--- config.mk ---
export PLATFORM = ihp-sg13g2
export DESIGN_NAME = jk_cmd_sequencer
export DESIGN_NICKNAME = d
export VERILOG_FILES = /design/src/rtl/jk_cmd_sequencer.sv
export SDC_FILE = /design/constraint.sdc
export NUM_CORES = 1
export LEC_CHECK = 0
export BUFFER_PORTS_ARGS = -buffer_cell sg13g2_buf_2
export CORE_MARGIN = 25
export CORE_UTILIZATION = 40
export DETAILED_ROUTE_END_ITERATION = 10
export GPL_TIMING_DRIVEN = 0
export REMOVE_ABC_BUFFERS = 1
export SETUP_SLACK_MARGIN = 0.3
export SLEW_MARGIN = 10
export SYNTH_ARGS = -nofsm -noshare
export SYNTH_HDL_FRONTEND = slang
export SYNTH_SLANG_ARGS = --single-unit
--- constraint.sdc ---
create_clock -name clk -period 2.1 [get_ports clk]
set_clock_uncertainty 0.15 [all_clocks]
set_input_delay 0.42 -clock clk [delete_from_list [all_inputs] [get_ports clk]]
set_output_delay 0.42 -clock clk [all_outputs]
set_load 0.01 [all_outputs]
--- src/rtl/jk_cmd_sequencer.sv ---
// Command FIFO feeding a JK flip-flop driver: each command holds {j,k} for a
// programmable number of cycles. Optional q prediction via JK_CMD_SEQUENCER_SHADOW_EN.
module jk_cmd_sequencer #(
  parameter int DEPTH = 4,
  parameter int LEN_W = 4
) (
  input  logic             clk,
  input  logic             rst,
  input  logic             cmd_valid,
  output logic             cmd_ready,
  input  logic [1:0]       cmd_op,
  input  logic [LEN_W-1:0] cmd_len,
  output logic             j,
  output logic             k,
  output logic             busy,
  output logic             done,
  output logic             q_shadow
);

  localparam int AW = (DEPTH > 1) ? $clog2(DEPTH) : 1;
  localparam int CW = AW + 1;
  localparam int NW = LEN_W + 1;
  localparam int EW = LEN_W + 2;

  typedef enum logic {IDLE, DRIVE} state_t;

  logic [EW-1:0]    mem [DEPTH];
  logic [AW-1:0]    wr_ptr;
  logic [AW-1:0]    rd_ptr;
  logic [CW-1:0]    count;
  logic [NW-1:0]    cnt;
  state_t           state;

  logic             full;
  logic             empty;
  logic             push;
  logic             pop;
  logic [EW-1:0]    head;
  logic [1:0]       head_op;
  logic [NW-1:0]    head_cycles;

  // A zero length field stands for the full 2^LEN_W cycle span.
  function automatic logic [NW-1:0] expand_len(input logic [LEN_W-1:0] len);
    if (len == '0)
      expand_len = {1'b1, {LEN_W{1'b0}}};
    else
      expand_len = {1'b0, len};
  endfunction

  assign full        = (count == CW'(DEPTH));
  assign empty       = (count == '0);
  assign cmd_ready   = !full;
  assign push        = cmd_valid && !full;
  assign head        = mem[rd_ptr];
  assign head_op     = head[EW-1:LEN_W];
  assign head_cycles = expand_len(head[LEN_W-1:0]);

  // The head is consumed either from IDLE or on the final drive cycle, so
  // consecutive commands run without a bubble.
  assign pop  = !empty && ((state == IDLE) || (cnt == NW'(1)));
  assign busy = (state == DRIVE) || !empty;

  // FIFO storage carries data only; occupancy and pointers gate its validity.
  always_ff @(posedge clk) begin
    if (push && !rst)
      mem[wr_ptr] <= {cmd_op, cmd_len};
  end

  always_ff @(posedge clk) begin
    if (rst) begin
      wr_ptr <= '0;
      rd_ptr <= '0;
      count  <= '0;
    end else begin
      if (push)
        wr_ptr <= wr_ptr + AW'(1);
      if (pop)
        rd_ptr <= rd_ptr + AW'(1);
      case ({push, pop})
        2'b10:   count <= count + CW'(1);
        2'b01:   count <= count - CW'(1);
        default: count <= count;
      endcase
    end
  end

  always_ff @(posedge clk) begin
    if (rst) begin
      state <= IDLE;
      cnt   <= '0;
      j     <= 1'b0;
      k     <= 1'b0;
      done  <= 1'b0;
    end else begin
      case (state)
        IDLE: begin
          if (pop) begin
            state <= DRIVE;
            j     <= head_op[1];
            k     <= head_op[0];
            cnt   <= head_cycles;
            done  <= (head_cycles == NW'(1));
          end else begin
            j    <= 1'b0;
            k    <= 1'b0;
            done <= 1'b0;
          end
        end
        DRIVE: begin
          if (cnt == NW'(1)) begin
            if (pop) begin
              j    <= head_op[1];
              k    <= head_op[0];
              cnt  <= head_cycles;
              done <= (head_cycles == NW'(1));
            end else begin
              state <= IDLE;
              j     <= 1'b0;
              k     <= 1'b0;
              cnt   <= '0;
              done  <= 1'b0;
            end
          end else begin
            cnt  <= cnt - NW'(1);
            done <= (cnt == NW'(2));
          end
        end
        default: begin
          state <= IDLE;
          j     <= 1'b0;
          k     <= 1'b0;
          cnt   <= '0;
          done  <= 1'b0;
        end
      endcase
    end
  end

`ifdef JK_CMD_SEQUENCER_SHADOW_EN
  logic q_reg;

  // Mirrors the downstream flop, which samples the same registered j/k.
  always_ff @(posedge clk) begin
    if (rst) begin
      q_reg <= 1'b0;
    end else begin
      case ({j, k})
        2'b01:   q_reg <= 1'b0;
        2'b10:   q_reg <= 1'b1;
        2'b11:   q_reg <= ~q_reg;
        default: q_reg <= q_reg;
      endcase
    end
  end

  assign q_shadow = q_reg;
`else
  assign q_shadow = 1'b0;
`endif

endmodule
# Word-level counts from Yosys, hierarchy flattened
# Memory sizes are Yosys's and may differ from the RTL's. A register that Yosys moved wholly into a read port is not among the register bits.
# Index checks and enable logic that the tools add are counted.
[classes]
addsub = 5
multipliers = 0
div_mod_pow = 0
order_cmp = 0
n_eq_ne = 8
shift = 0
muxes = 22
bitwise = 1
n_reduce_logical = 11
[op_table]
columns = ["operator", "n"]
rows = [
  ["two-way mux 5 bit", 4],
  ["equality test 5 x 1 -> 1 bit, second input constant", 2],
  ["two-way mux 1 bit", 10],
  ["case mux 5 bit (2 select lines)", 1],
  ["case mux 1 bit (2 select lines)", 4],
  ["case mux 3 bit (2 select lines)", 1],
  ["equality test 5 x 2 -> 1 bit, second input constant", 1],
  ["subtractor 5 x 1 -> 5 bit, second input constant", 1],
  ["adder 2 x 1 -> 2 bit, second input constant", 2],
  ["zero test 4 bit", 1],
  ["two-way mux 2 bit", 2],
  ["adder 3 x 1 -> 3 bit, second input constant", 1],
  ["equality test 3 bit, second input constant", 1],
  ["logical AND 1 bit", 3],
  ["zero test 1 bit", 3],
  ["zero test 3 bit", 1],
  ["subtractor 3 x 1 -> 3 bit, second input constant", 1],
  ["equality test 2 x 1 -> 1 bit, second input constant", 1],
  ["equality test 2 bit, second input constant", 1],
  ["logical OR 1 bit", 2],
  ["inequality test 2 x 1 -> 1 bit, second input constant", 1],
  ["inequality test 2 bit, second input constant", 1],
  ["nonzero test 2 bit", 1],
  ["NOT 1 bit", 1],
]
[totals]
ff_bits = 16
latch_bits = 0
ram_bits = 24
romBits = 0
input_bits = 9
mem_count = 1
[memory_table]
columns = ["memory", "words", "width", "rd", "rd_ports_with_merged_regs", "write_ports", "line", "source"]
rows = [
  ["mem", 4, 6, 1, 1, 1, "27", "logic [EW-1:0] mem [DEPTH];"],
]

# Depth between registers and ports, before layout
# Gate-level depths: netlist (run 1).
[depth]
word_depth = 6
mapped_depth = 6
depth_no_buf = 6

# Least setup slack after synthesis (run 1)
# Ideal clock, no wire load.
[synth_path]
path_type = "input port to flip-flop"
start = "in cmd_valid"
end = "mem mem[1][0] in the netlist's numbering"
setup_time_ns = 0.122
arrival_ns = 1.106
required_ns = 1.828
setup_slack_ns = 0.722
path_stages = 5
n_path_buf = 1
cell_sequence = "inv_1 > a21o_1 > buf_4 > nor4_2 > mux2_1"
[synth_via]
elab_chain_cells = 4
[synth_lines]
columns = ["element", "line", "source"]
rows = [
  ["start: declaration", "9", "input logic cmd_valid,"],
  ["logical AND 1 bit", "53", "assign push = cmd_valid && !full;"],
  ["logical AND 1 bit", "65", "if (push && !rst)"],
  ["two-way mux 1 bit", "65", ""],
  ["two-way mux 1 bit (not written as such)", "66", "mem[wr_ptr] <= {cmd_op, cmd_len};"],
  ["end: declaration", "27", ""],
]
# No other way between the ends.

# Final worst setup path (run 1)
[layout_path]
start = "in rst"
end = "mem mem[1][5] in the netlist's numbering"
[layout_via]
elab_chain_cells = 4
[layout_lines]
columns = ["element", "line", "source"]
rows = [
  ["start: declaration", "8", "input logic rst,"],
  ["zero test 1 bit", "65", ""],
  ["logical AND 1 bit", "65", ""],
  ["two-way mux 1 bit", "65", ""],
  ["two-way mux 1 bit (not written as such)", "66", ""],
]
# No other way between the ends.

==> flow_summary_export.csv, run 1 <==
group,metric,value,unit
sta,timing.final.max_slew_violations,0,
job,maxCapViolations,0,
worst_setup_path,critPathCaptureType,"flip-flop",
route,wl_per_cell,23.6,µm
clocking,cts_made_buffers,9,
sta,relative_slew_slack,82.6,%
worst_hold_path,holdPathStages,2,
placed_design,dp.cells,222,
logic_synthesis,cell_taking_the_most_area_after_synthesis,"dfrbpq_1",
global_route,maximum_number_of_pins_on_one_net_before_global_route_repair,9,
route,drc_errors_left,0,
worst_setup_path,critical_path.max_fanout,8,
route,detail_route.wirelength,5640,µm
logic_synthesis,mappedNetlistArea,0.00372,mm²
route,drtAntennaViolNets,0,
logic_synthesis,synth_area_leaders,"dfrbpq_1, mux2_1, mux4_1",
worst_setup_path,worst_ep_required_time,2.07,ns
power_and_ir_drop,vdd_drop_max,2410,µV
layout,fin_nets,244,
worst_setup_path,cp-start-kind,"input port",
layout,post_route_insts_no_fill,239,
route,vias,1296,
worst_setup_path,critPathArrivalTime,1.67,ns
clocking,clockBufferDepth,2,
sta,max_fanout_violation_count,0,
outcome,run_status,"finished, final reports clean",
worst_hold_path,endpoint_of_the_worst_hold_timing_path,"j",
clocking,cts_tree,"done",
placed_design,routability_driven_placement_congestion_ratio,0.472,
sta,setup_viol,0,
clocking,post_cts.resized_instances,0,
clocking,insertion_delay,0.23,ns
power_and_ir_drop,total_power,2500,µW
sta,finalHoldViolations,0,
placed_design,dpl-instance-area,0.00409,mm²
power_and_ir_drop,powerDensity,581,mW/mm²
floorplan,floorplan.tapcells,0,
floorplan,start_util,41.2,%
sta,min_period,1.70,ns
logic_synthesis,yosys.area.top_type_share,55.3,%
global_route,combined_global_route_utilization_of_all_metal_layers,3.85,%
power_and_ir_drop,leakagePower,0.309,µW
floorplan,die_w,146,µm
floorplan,floorplan.die.height,146,µm
layout,num_antenna_cells,0,
logic_synthesis,yosys_register_bits,42,
worst_hold_path,hp-start,"j",
layout,syn2layout_area_growth,15.6,%
clocking,cts_max_level,3,
floorplan,die_area,0.0214,mm²
logic_synthesis,synth-warning-count,1,
sta,tightest_slew,0.437,ns
layout,layout.cell_area.non_filler,0.00430,mm²
clocking,cts-root-buf,"buf_4",
clocking,reg_clk_slew_reported_paths,0.04,ns
route,detailedRoute.firstIterationViolations,83,
floorplan,fp.coreArea,0.00903,mm²
global_route,grt-ovfl-total,0,
sta,unrepaired_setup_endpoints_after_global_routing,"no",
logic_synthesis,yosysUniqueCellTypes,33,
worst_setup_path,regToRegSetupSlack,0.66,ns
logic_synthesis,synth_sequential_area_ratio,55.3,%
worst_setup_path,regToRegEndpoint,"mem[1][5]",
logic_synthesis,netlist_instances,172,
logic_synthesis,syn_area_per_cell,21.6,µm²
global_route,global_route_wire_length_before_repair,8990,µm
worst_setup_path,reg_to_reg_startpoint,"count[0]",
global_route,grt_pass1_vias,1453,
floorplan,pin_count,15,
worst_setup_path,ff2ff_path_depth,4,
global_route,antenna_found_initial,0,
sta,ratio_of_final_minimum_period_to_clock_period,81.1,%
layout,final_layout_size_suffix_gt1_share,13.0,%
sta,setup_tns,0,ns
route,routed_via_density,5.42,
worst_setup_path,critPathKind,"input port to flip-flop",
worst_hold_path,hp-class,"flip-flop to flip-flop",
placed_design,io_buffer_count,13,
floorplan,placement_rows,25,
sta,timing.fmax,587,MHz
route,detailedRoute.firstPassIterationCount,4,
placed_design,dpl.hpwl,4020,µm
clocking,cts.sink_count,42,
logic_synthesis,yosys_most_used_dff,"dfrbpq_1",
layout by cell type, fill, tap and decap left out, types with 6 or more instances in the layout:
cell type	netlist	final
nand3_1	6	6
inv_1	6	12
dfrbpq_1	42	42
buf_4	2	9
nand2_1	6	6
tiehi	1	42
xnor2_1	6	6
mux2_1	24	24
nor2_1	16	16
a21oi_1	8	8
buf_2	2	13
mux4_1	6	6
worst max-delay path by stage:
stage | from | to | slack, ns | cells past startpoint
2_1_floorplan | cmd_valid | mem[0][0] | 0.72 | 4
3_3_place_gp | cmd_valid | mem[2][1] | 0.42 | 5
3_5_place_dp | rst | mem[2][3] | 0.08 | 6
4_1_cts | rst | mem[0][3] | 0.33 | 6
5_1_grt | count[0] | busy | 0.31 | 5
6_report | rst | mem[1][5] | 0.40 | 6
through the flow:
| stage | setup slack, ns | util (%) | hold slack [ns] |
|---|---|---|---|
| 5_1_grt | 0.310 | 47.6 | 0.176 |
| 4_1_cts | 0.325 | 47.1 | 0.155 |
| 3_5_place_dp | 0.0797 | 45.3 | 0.141 |
| 2_1_floorplan | 0.724 | - | 0.142 |
| 3_3_place_gp | 0.422 | 44.9 | 0.133 |
| 6_report | 0.398 | 47.6 | 0.147 |
metal layers:
layer	wire length (µm)	share of wire (%)	vias up	GRT usage, %
Metal3	2350	42	6	6.11
Metal2	3270	58	544	9.70
Metal5	0	0	-	0
Metal1	-	-	746	-
Metal4	23	0.41	0	0
synth_stat cells, types with 2 or more instances:
| cell type | n |
|---|---|
| mux4_1 | 6 |
| nor2_2 | 2 |
| nor2_1 | 16 |
| or2_1 | 2 |
| nor3_1 | 5 |
| a221oi_1 | 3 |
| a21oi_1 | 8 |
| nor2b_1 | 4 |
| nand3_1 | 6 |
| buf_1 | 4 |
| nor4_2 | 3 |
| xnor2_1 | 6 |
| buf_4 | 2 |
| o21ai_1 | 5 |
| nand2_1 | 6 |
| inv_1 | 6 |
| a22oi_1 | 2 |
| mux2_1 | 24 |
| dfrbpq_1 | 42 |
| nor4_1 | 3 |
| a21o_1 | 4 |
| buf_2 | 2 |
power by group:
group          total, µW  switching (µW)  internal, µW
Sequential          1550             141          1410
Combinational        597             270           327
Clock                351             185           166
Total               2500             596          1900
worst max-delay path, stage by stage:
cell    delay, ns
buf_2        0.06
buf_1        0.15
buf_1        0.19
buf_1        0.19
nor4_2       0.41
mux2_1       0.24
what timing repair did:
action                                  in CTS  in global routing
setup buffers                                0                  2
endpoints found under the hold margin        0                  0
endpoints found under the setup margin       0                 12
hold buffers                                 0                  0
state kept, by name, indices dropped and copies added (netlist names), named ones only:
name	cells
cnt	5
count	3
done	1
j	1
k	1
mem	24
rd_ptr	2
state	1
wr_ptr	2
cell families (layout without fill, tap and decap cells):
kind of cell / Yosys count / in the layout / share of synthesized area (%)
AO/OA/AOI/OAI: 23 / 23 / 6.68
XOR/XNOR: 7 / 7 / 2.73
buffers and inverters: 14 / 40 / 2.93
flip-flops: 42 / 42 / 55.3
multiplexers: 30 / 30 / 17.9
other: 2 / 43 / 0.390
AND/OR/NAND/NOR: 54 / 54 / 14.1
final cells by class:
| cell class | instances | area [µm²] |
|---|---|---|
| fillers | 550 | 4730 |
| flip-flops and latches | 42 | 2060 |
| multi-input cells | 114 | 1540 |
| tie cells | 43 | 312 |
| repair buffers | 19 | 194 |
| clock buffers | 9 | 131 |
| clock inverters | 6 | 32.7 |
| inverters | 6 | 32.7 |
No activity file was read; power rests on OpenSTA's default activity.
==> run 2, diff against run 1 <==
- clock period: 2.1 -> 1.75 ns (I/O delays scaled with it)
==> run 2 against run 1 <==
Clock power rose by 20%. Register-to-register slack lost 0.22 ns. Sequential share of layout area down 0.34 points. Power increased by 21%. Final area up 0.89%. Hold slack got worse by 0.0017 ns. Global-route usage about the same. Combinational power rose by 22%. Clock-buffer cell count is the same.
==> flow_summary_export.csv, run 2 (synthesized netlist as in run 1, its figures left out) <==
group,metric,value,unit
worst_setup_path,cp-start-kind,"flip-flop",
worst_setup_path,critPathArrivalTime,0.93,ns
worst_setup_path,regToRegSetupSlack,0.44,ns
global_route,grt-ovfl-total,0,
global_route,combined_global_route_utilization_of_all_metal_layers,3.88,%
floorplan,pin_count,15,
sta,relative_slew_slack,86.9,%
placed_design,dpl.hpwl,4020,µm
power_and_ir_drop,pwr-share-seq,61.9,%
worst_setup_path,worst_ep_required_time,1.25,ns
route,drtAntennaViolNets,0,
layout,most-common-layout-cells,"tiehi, dfrbpq_1, mux2_1",
sta,setup_viol,0,
power_and_ir_drop,p_switching,723,µW
floorplan,floorplan.tapcells,0,
layout,final_common_cell,"tiehi",
worst_hold_path,endpoint_of_the_worst_hold_timing_path,"j",
layout,post-route-util,48.0,%
layout,final_layout_size_suffix_gt1_share,15.7,%
sta,timing.fmax,697,MHz
global_route,antenna_found_initial,0,
power_and_ir_drop,combinational_share_of_power,24.1,%
worst_setup_path,critPathCaptureType,"output port",
power_and_ir_drop,leakagePower,0.306,µW
power_and_ir_drop,vdd_drop_max,3460,µV
route,detail_route.wirelength,5670,µm
power_and_ir_drop,powerDensity,695,mW/mm²
placed_design,io_buffer_count,13,
worst_hold_path,holdPathStages,2,
placed_design,dpl-instance-area,0.00409,mm²
layout,num_antenna_cells,0,
route,drc_errors_left,0,
power_and_ir_drop,switching_share,24.0,%
worst_setup_path,critPathKind,"flip-flop to output port",
layout,flip_flop_count_of_the_largest_register_after_layout,24,
route,detailedRoute.firstIterationViolations,94,
sta,ratio_of_final_minimum_period_to_clock_period,82.0,%
floorplan,start_util,41.2,%
worst_setup_path,reg_to_reg_startpoint,"cnt[2]",
layout,regMostFlops,"mem",
route,wl_per_cell,23.4,µm
worst_hold_path,hp-start,"j",
clocking,insertion_delay,0.23,ns
floorplan,fp.coreArea,0.00903,mm²
sta,finalHoldViolations,0,
power_and_ir_drop,pwr-share-clk,14.0,%
clocking,cts.sink_count,42,
clocking,clockBufferDepth,2,
floorplan,placement_rows,25,
route,vias,1326,
job,maxCapViolations,0,
global_route,maximum_number_of_pins_on_one_net_before_global_route_repair,9,
floorplan,die_w,146,µm
clocking,cts_max_level,3,
route,detailedRoute.firstPassIterationCount,4,
floorplan,floorplan.die.height,146,µm
sta,unrepaired_setup_endpoints_after_global_routing,"yes",
worst_setup_path,critical_path.max_fanout,8,
worst_hold_path,hp-class,"flip-flop to flip-flop",
worst_setup_path,ff2ff_path_depth,5,
route,routed_via_density,5.48,
sta,min_period,1.43,ns
floorplan,die_area,0.0214,mm²
layout,syn2layout_area_growth,16.6,%
sta,holdWs,0.145,ns
clocking,cts_made_buffers,9,
placed_design,routability_driven_placement_congestion_ratio,0.472,
clocking,cts-root-buf,"buf_4",
layout,biggestRegsByFlops,"mem x24, cnt x5, count x3",
sta,timing.final.max_slew_violations,0,
sta,tightest_slew,0.328,ns
global_route,global_route_wire_length_before_repair,9080,µm
clocking,reg_clk_slew_reported_paths,0.04,ns
power_and_ir_drop,internal_power,2290,µW
worst_setup_path,regToRegEndpoint,"count[1]",
layout,fin_nets,247,
clocking,cts_tree,"done",
global_route,grt_pass1_vias,1458,
sta,max_fanout_violation_count,0,
outcome,run_status,"finished, final reports clean",
layout,layout.cell_area.non_filler,0.00433,mm²
==> run 2: cell count changes in the layout (fill, tap and decap cells not counted), sizes merged <==
cell and change:
buf +3
==> run 2: per-layer routing <==
| layer | wire length, µm | vias to the layer above | track usage [%] |
|---|---|---|---|
| Metal1 | - | 751 | - |
| Metal2 | 3260 | 563 | 9.89 |
| Metal3 | 2380 | 12 | 6.06 |
| Metal4 | 34 | 0 | 0 |
| Metal5 | 0 | - | 0 |
==> run 2: power groups by stage <==
stage	combinational [µW]	sequential (µW)	clock (µW)
2_1_floorplan	577	1830	0
3_3_place_gp	704	1880	0
3_5_place_dp	715	1880	0
4_1_cts	735	1870	431
5_1_grt	813	1890	469
6_report	727	1860	422
==> run 2: timing repair <==
item / CTS / global route
setup buffers: 5 / 0
endpoints found under the setup margin: 25 / 3
hold buffers: 0 / 0
pin swaps: 3 / 0
gates resized for setup: 4 / 2
==> run 2: stage by stage <==
step	setup slack (ns)	TNS [ns]	cells	total power [µW]
final	0.315	0	242	3010
after global routing	0.220	0	242	3180
after CTS	0.300	0	242	3030
after detailed placement	-0.200	-3.30	222	2590
after global placement	0.142	0	218	2580
after floorplan	0.444	0	205	2410
==> run 2: how the worst max path moves through the flow <==
stage | startpoint | to | slack, ns | cells after the start
2_1_floorplan | cmd_valid | mem[0][0] | 0.44 | 4
4_1_cts | count[1] | busy | 0.30 | 5
5_1_grt | count[2] | busy | 0.22 | 5
6_report | count[2] | busy | 0.32 | 5
3_5_place_dp | rst | mem[2][3] | -0.20 | 6
3_3_place_gp | cmd_valid | mem[2][1] | 0.14 | 5
==> run 2: critical path: stages (launching register included) <==
cell	delay, ns
dfrbpq_1	0.18
buf_1	0.13
nand2b_2	0.14
nor2_1	0.10
inv_1	0.06
buf_2	0.09
==> run 2: layout make-up <==
class                   instances  area [µm²]
fillers                       548        4690
flip-flops and latches         42        2060
multi-input cells             114        1540
tie cells                      43         312
repair buffers                 22         221
clock buffers                   9         131
clock inverters                 6        32.7
inverters                       6        32.7
==> run 3, diff against run 2 <==
- ABC_AREA: default -> 1
- clock period: 1.75 -> 1.3 ns (I/O delays scaled with it)
==> run 3 against run 2 <==
Clock-buffer cell count unchanged. Routed wire length increased by 22%. Sequential power increased by 31%. Critical endpoint is now count[2]. Largest cell class unchanged. Largest power group unchanged.
==> flow_summary_export.csv, run 3 <==
group,metric,value,unit
job,maxCapViolations,0,
sta,ratio_of_final_minimum_period_to_clock_period,93.3,%
logic_synthesis,mappedNetlistArea,0.00386,mm²
logic_synthesis,netlist_instances,258,
clocking,reg_clk_slew_reported_paths,0.04,ns
sta,setup_tns,0,ns
clocking,insertion_delay,0.23,ns
route,detailedRoute.firstPassIterationCount,4,
sta,min_period,1.21,ns
layout,biggestRegsByFlops,"mem x24, cnt x5, count x3",
global_route,combined_global_route_utilization_of_all_metal_layers,4.33,%
logic_synthesis,yosysUniqueCellTypes,25,
worst_setup_path,critical_path_buf_inv_count,0,
worst_setup_path,timing.critical_path.max_delay_family,"simple AND/OR/NAND/NOR gates",
sta,holdWs,0.112,ns
worst_setup_path,critPathKind,"flip-flop to flip-flop",
logic_synthesis,yosys_register_bits,42,
route,drtAntennaViolNets,0,
placed_design,io_buffer_count,13,
floorplan,start_util,41.9,%
logic_synthesis,yosys_most_used_dff,"dfrbpq_1",
logic_synthesis,syn_area_per_cell,15.0,µm²
layout,final_common_cell,"tiehi",
layout,flip_flop_count_of_the_largest_register_after_layout,24,
sta,timing.final.max_slew_violations,0,
sta,unrepaired_setup_endpoints_after_global_routing,"yes",
global_route,maximum_number_of_pins_on_one_net_before_global_route_repair,9,
worst_setup_path,critPathCaptureType,"flip-flop",
route,vias,1904,
logic_synthesis,cell_taking_the_most_area_after_synthesis,"dfrbpq_1",
layout,fin_nets,368,
clocking,cts.sink_count,42,
outcome,run_status,"finished, final reports clean",
logic_synthesis,yosys-top-cells-count,"nand2_1, dfrbpq_1, o21ai_1",
clocking,cts_made_buffers,9,
route,detail_route.wirelength,6900,µm
clocking,clockBufferDepth,2,
logic_synthesis,top_count_cell_post_synth,"nand2_1",
layout,multi_input_combinational_cell_area,0.00161,mm²
floorplan,pin_count,15,
clocking,cts-root-buf,"buf_4",
sta,tightest_slew,0.201,ns
layout,regMostFlops,"mem",
route,routed_via_density,5.25,
layout,nFillCells,531,
power_and_ir_drop,leakagePower,0.285,µW
global_route,grt_pass1_vias,1851,
floorplan,die_area,0.0220,mm²
worst_setup_path,critical_path.max_fanout,5,
placed_design,routability_driven_placement_congestion_ratio,0.472,
sta,setup_ws,0.0867,ns
global_route,antenna_found_initial,0,
route,detailedRoute.firstIterationViolations,105,
layout,syn2layout_area_growth,31.3,%
sta,finalHoldViolations,0,
layout,final_layout_size_suffix_gt1_share,25.9,%
power_and_ir_drop,powerDensity,949,mW/mm²
global_route,global_route_wire_length_before_repair,10600,µm
worst_setup_path,critPathMaxStageDelay,0.22,ns
logic_synthesis,synth_area_leaders,"dfrbpq_1, nand2_1, o21ai_1",
floorplan,floorplan.die.height,148,µm
layout,num_antenna_cells,0,
sta,timing.fmax,824,MHz
clocking,cts_tree,"done",
sta,max_fanout_violation_count,0,
worst_setup_path,critPathArrivalTime,1.17,ns
floorplan,placement_rows,25,
clocking,holdBufCountCts,0,
floorplan,floorplan.tapcells,0,
route,wl_per_cell,19.0,µm
layout,most-common-layout-cells,"tiehi, nand2_1, o21ai_1",
logic_synthesis,synth_sequential_area_ratio,53.3,%
worst_setup_path,crit_path_cell_trace,"nor3_2 > nand2_1 > nand2_2 > nand3_1 > a21oi_1 > nor2_2 > nor2_1",
logic_synthesis,synth-warning-count,1,
logic_synthesis,yosys.area.top_type_share,53.3,%
worst_setup_path,worst_ep_required_time,1.25,ns
worst_setup_path,cpMaxStageDelayCell,"dfrbpq_2",
layout,storage_element_area,0.00207,mm²
power_and_ir_drop,vdd_drop_max,7470,µV
placed_design,post_place_setup_slack,-0.135,ns
clocking,cts_max_level,3,
route,drc_errors_left,0,
worst_setup_path,cp-start-kind,"flip-flop",
global_route,grt-ovfl-total,0,
sta,relative_slew_slack,92.0,%
sta,setup_viol,0,
worst_hold_path,hp-class,"input port to flip-flop",
placed_design,dpl.hpwl,4710,µm
floorplan,fp.coreArea,0.00921,mm²
floorplan,die_w,148,µm
run 3: metal layers:
metal / up-vias / wire (µm) / track usage, %
Metal1: 1039 / - / -
Metal2: 827 / 3770 / 11.2
Metal3: 38 / 2840 / 6.65
Metal4: 0 / 296 / 0
Metal5: - / 0 / 0
run 3: repair_timing:
item / CTS / global route
setup buffers: 21 / 11
setup endpoints to repair: 42 / 43
gates cloned: 0 / 0
gates resized for setup: 40 / 41
pin swaps: 13 / 22
run 3: report_power, final:
part | internal, µW | switching, µW
registers | 2270 | 165
logic | 879 | 925
clock network | 268 | 296
total | 3420 | 1390
run 3: worst register-to-register path: cells and delay by family, from the launching register on:
family	cells	stage delay (ns)
and+or+nand+nor	6	0.59
AOI/OAI and AO/OA	1	0.15
DFF	1	0.22
run 3: through the flow:
step                      area (µm²)  total power (µW)  cells  utilization [%]
final                           5070              4810    363             55.0
after global routing            5070              5110    363             55.0
after CTS                       4740              4530    352             51.4
after detailed placement        4250              3600    316             46.2
after global placement          4150              3530    302             45.1
after floorplan                 4030              3260    289                -
run 3: kinds of logic after synthesis:
| group | synth area share, % |
|---|---|
| DFF | 53.3 |
| buffers and inverters | 7.24 |
| muxes | 0.940 |
| and+or+nand+nor | 24.5 |
| AOI/OAI and AO/OA | 13.6 |
| other | 0.376 |
run 3: final timing paths:
check / cells past startpoint / startpoint / end / slack (ns)
min reg2reg: 2 / mem[1][4] / mem[1][4] / 0.14
max reg2reg: 7 / cnt[2] / count[2] / 0.09
min: 3 / cmd_op[1] / mem[0][5] / 0.11
max: 7 / cnt[2] / count[2] / 0.09
run 3: area by class of cell:
type	instances	area share, %
clock buffer	9	2.58
sequential	42	40.9
multi-input combinational	176	31.9
clock inverter	6	0.644
inverter	28	3.58
tie	43	6.16
timing repair buffer	59	14.2
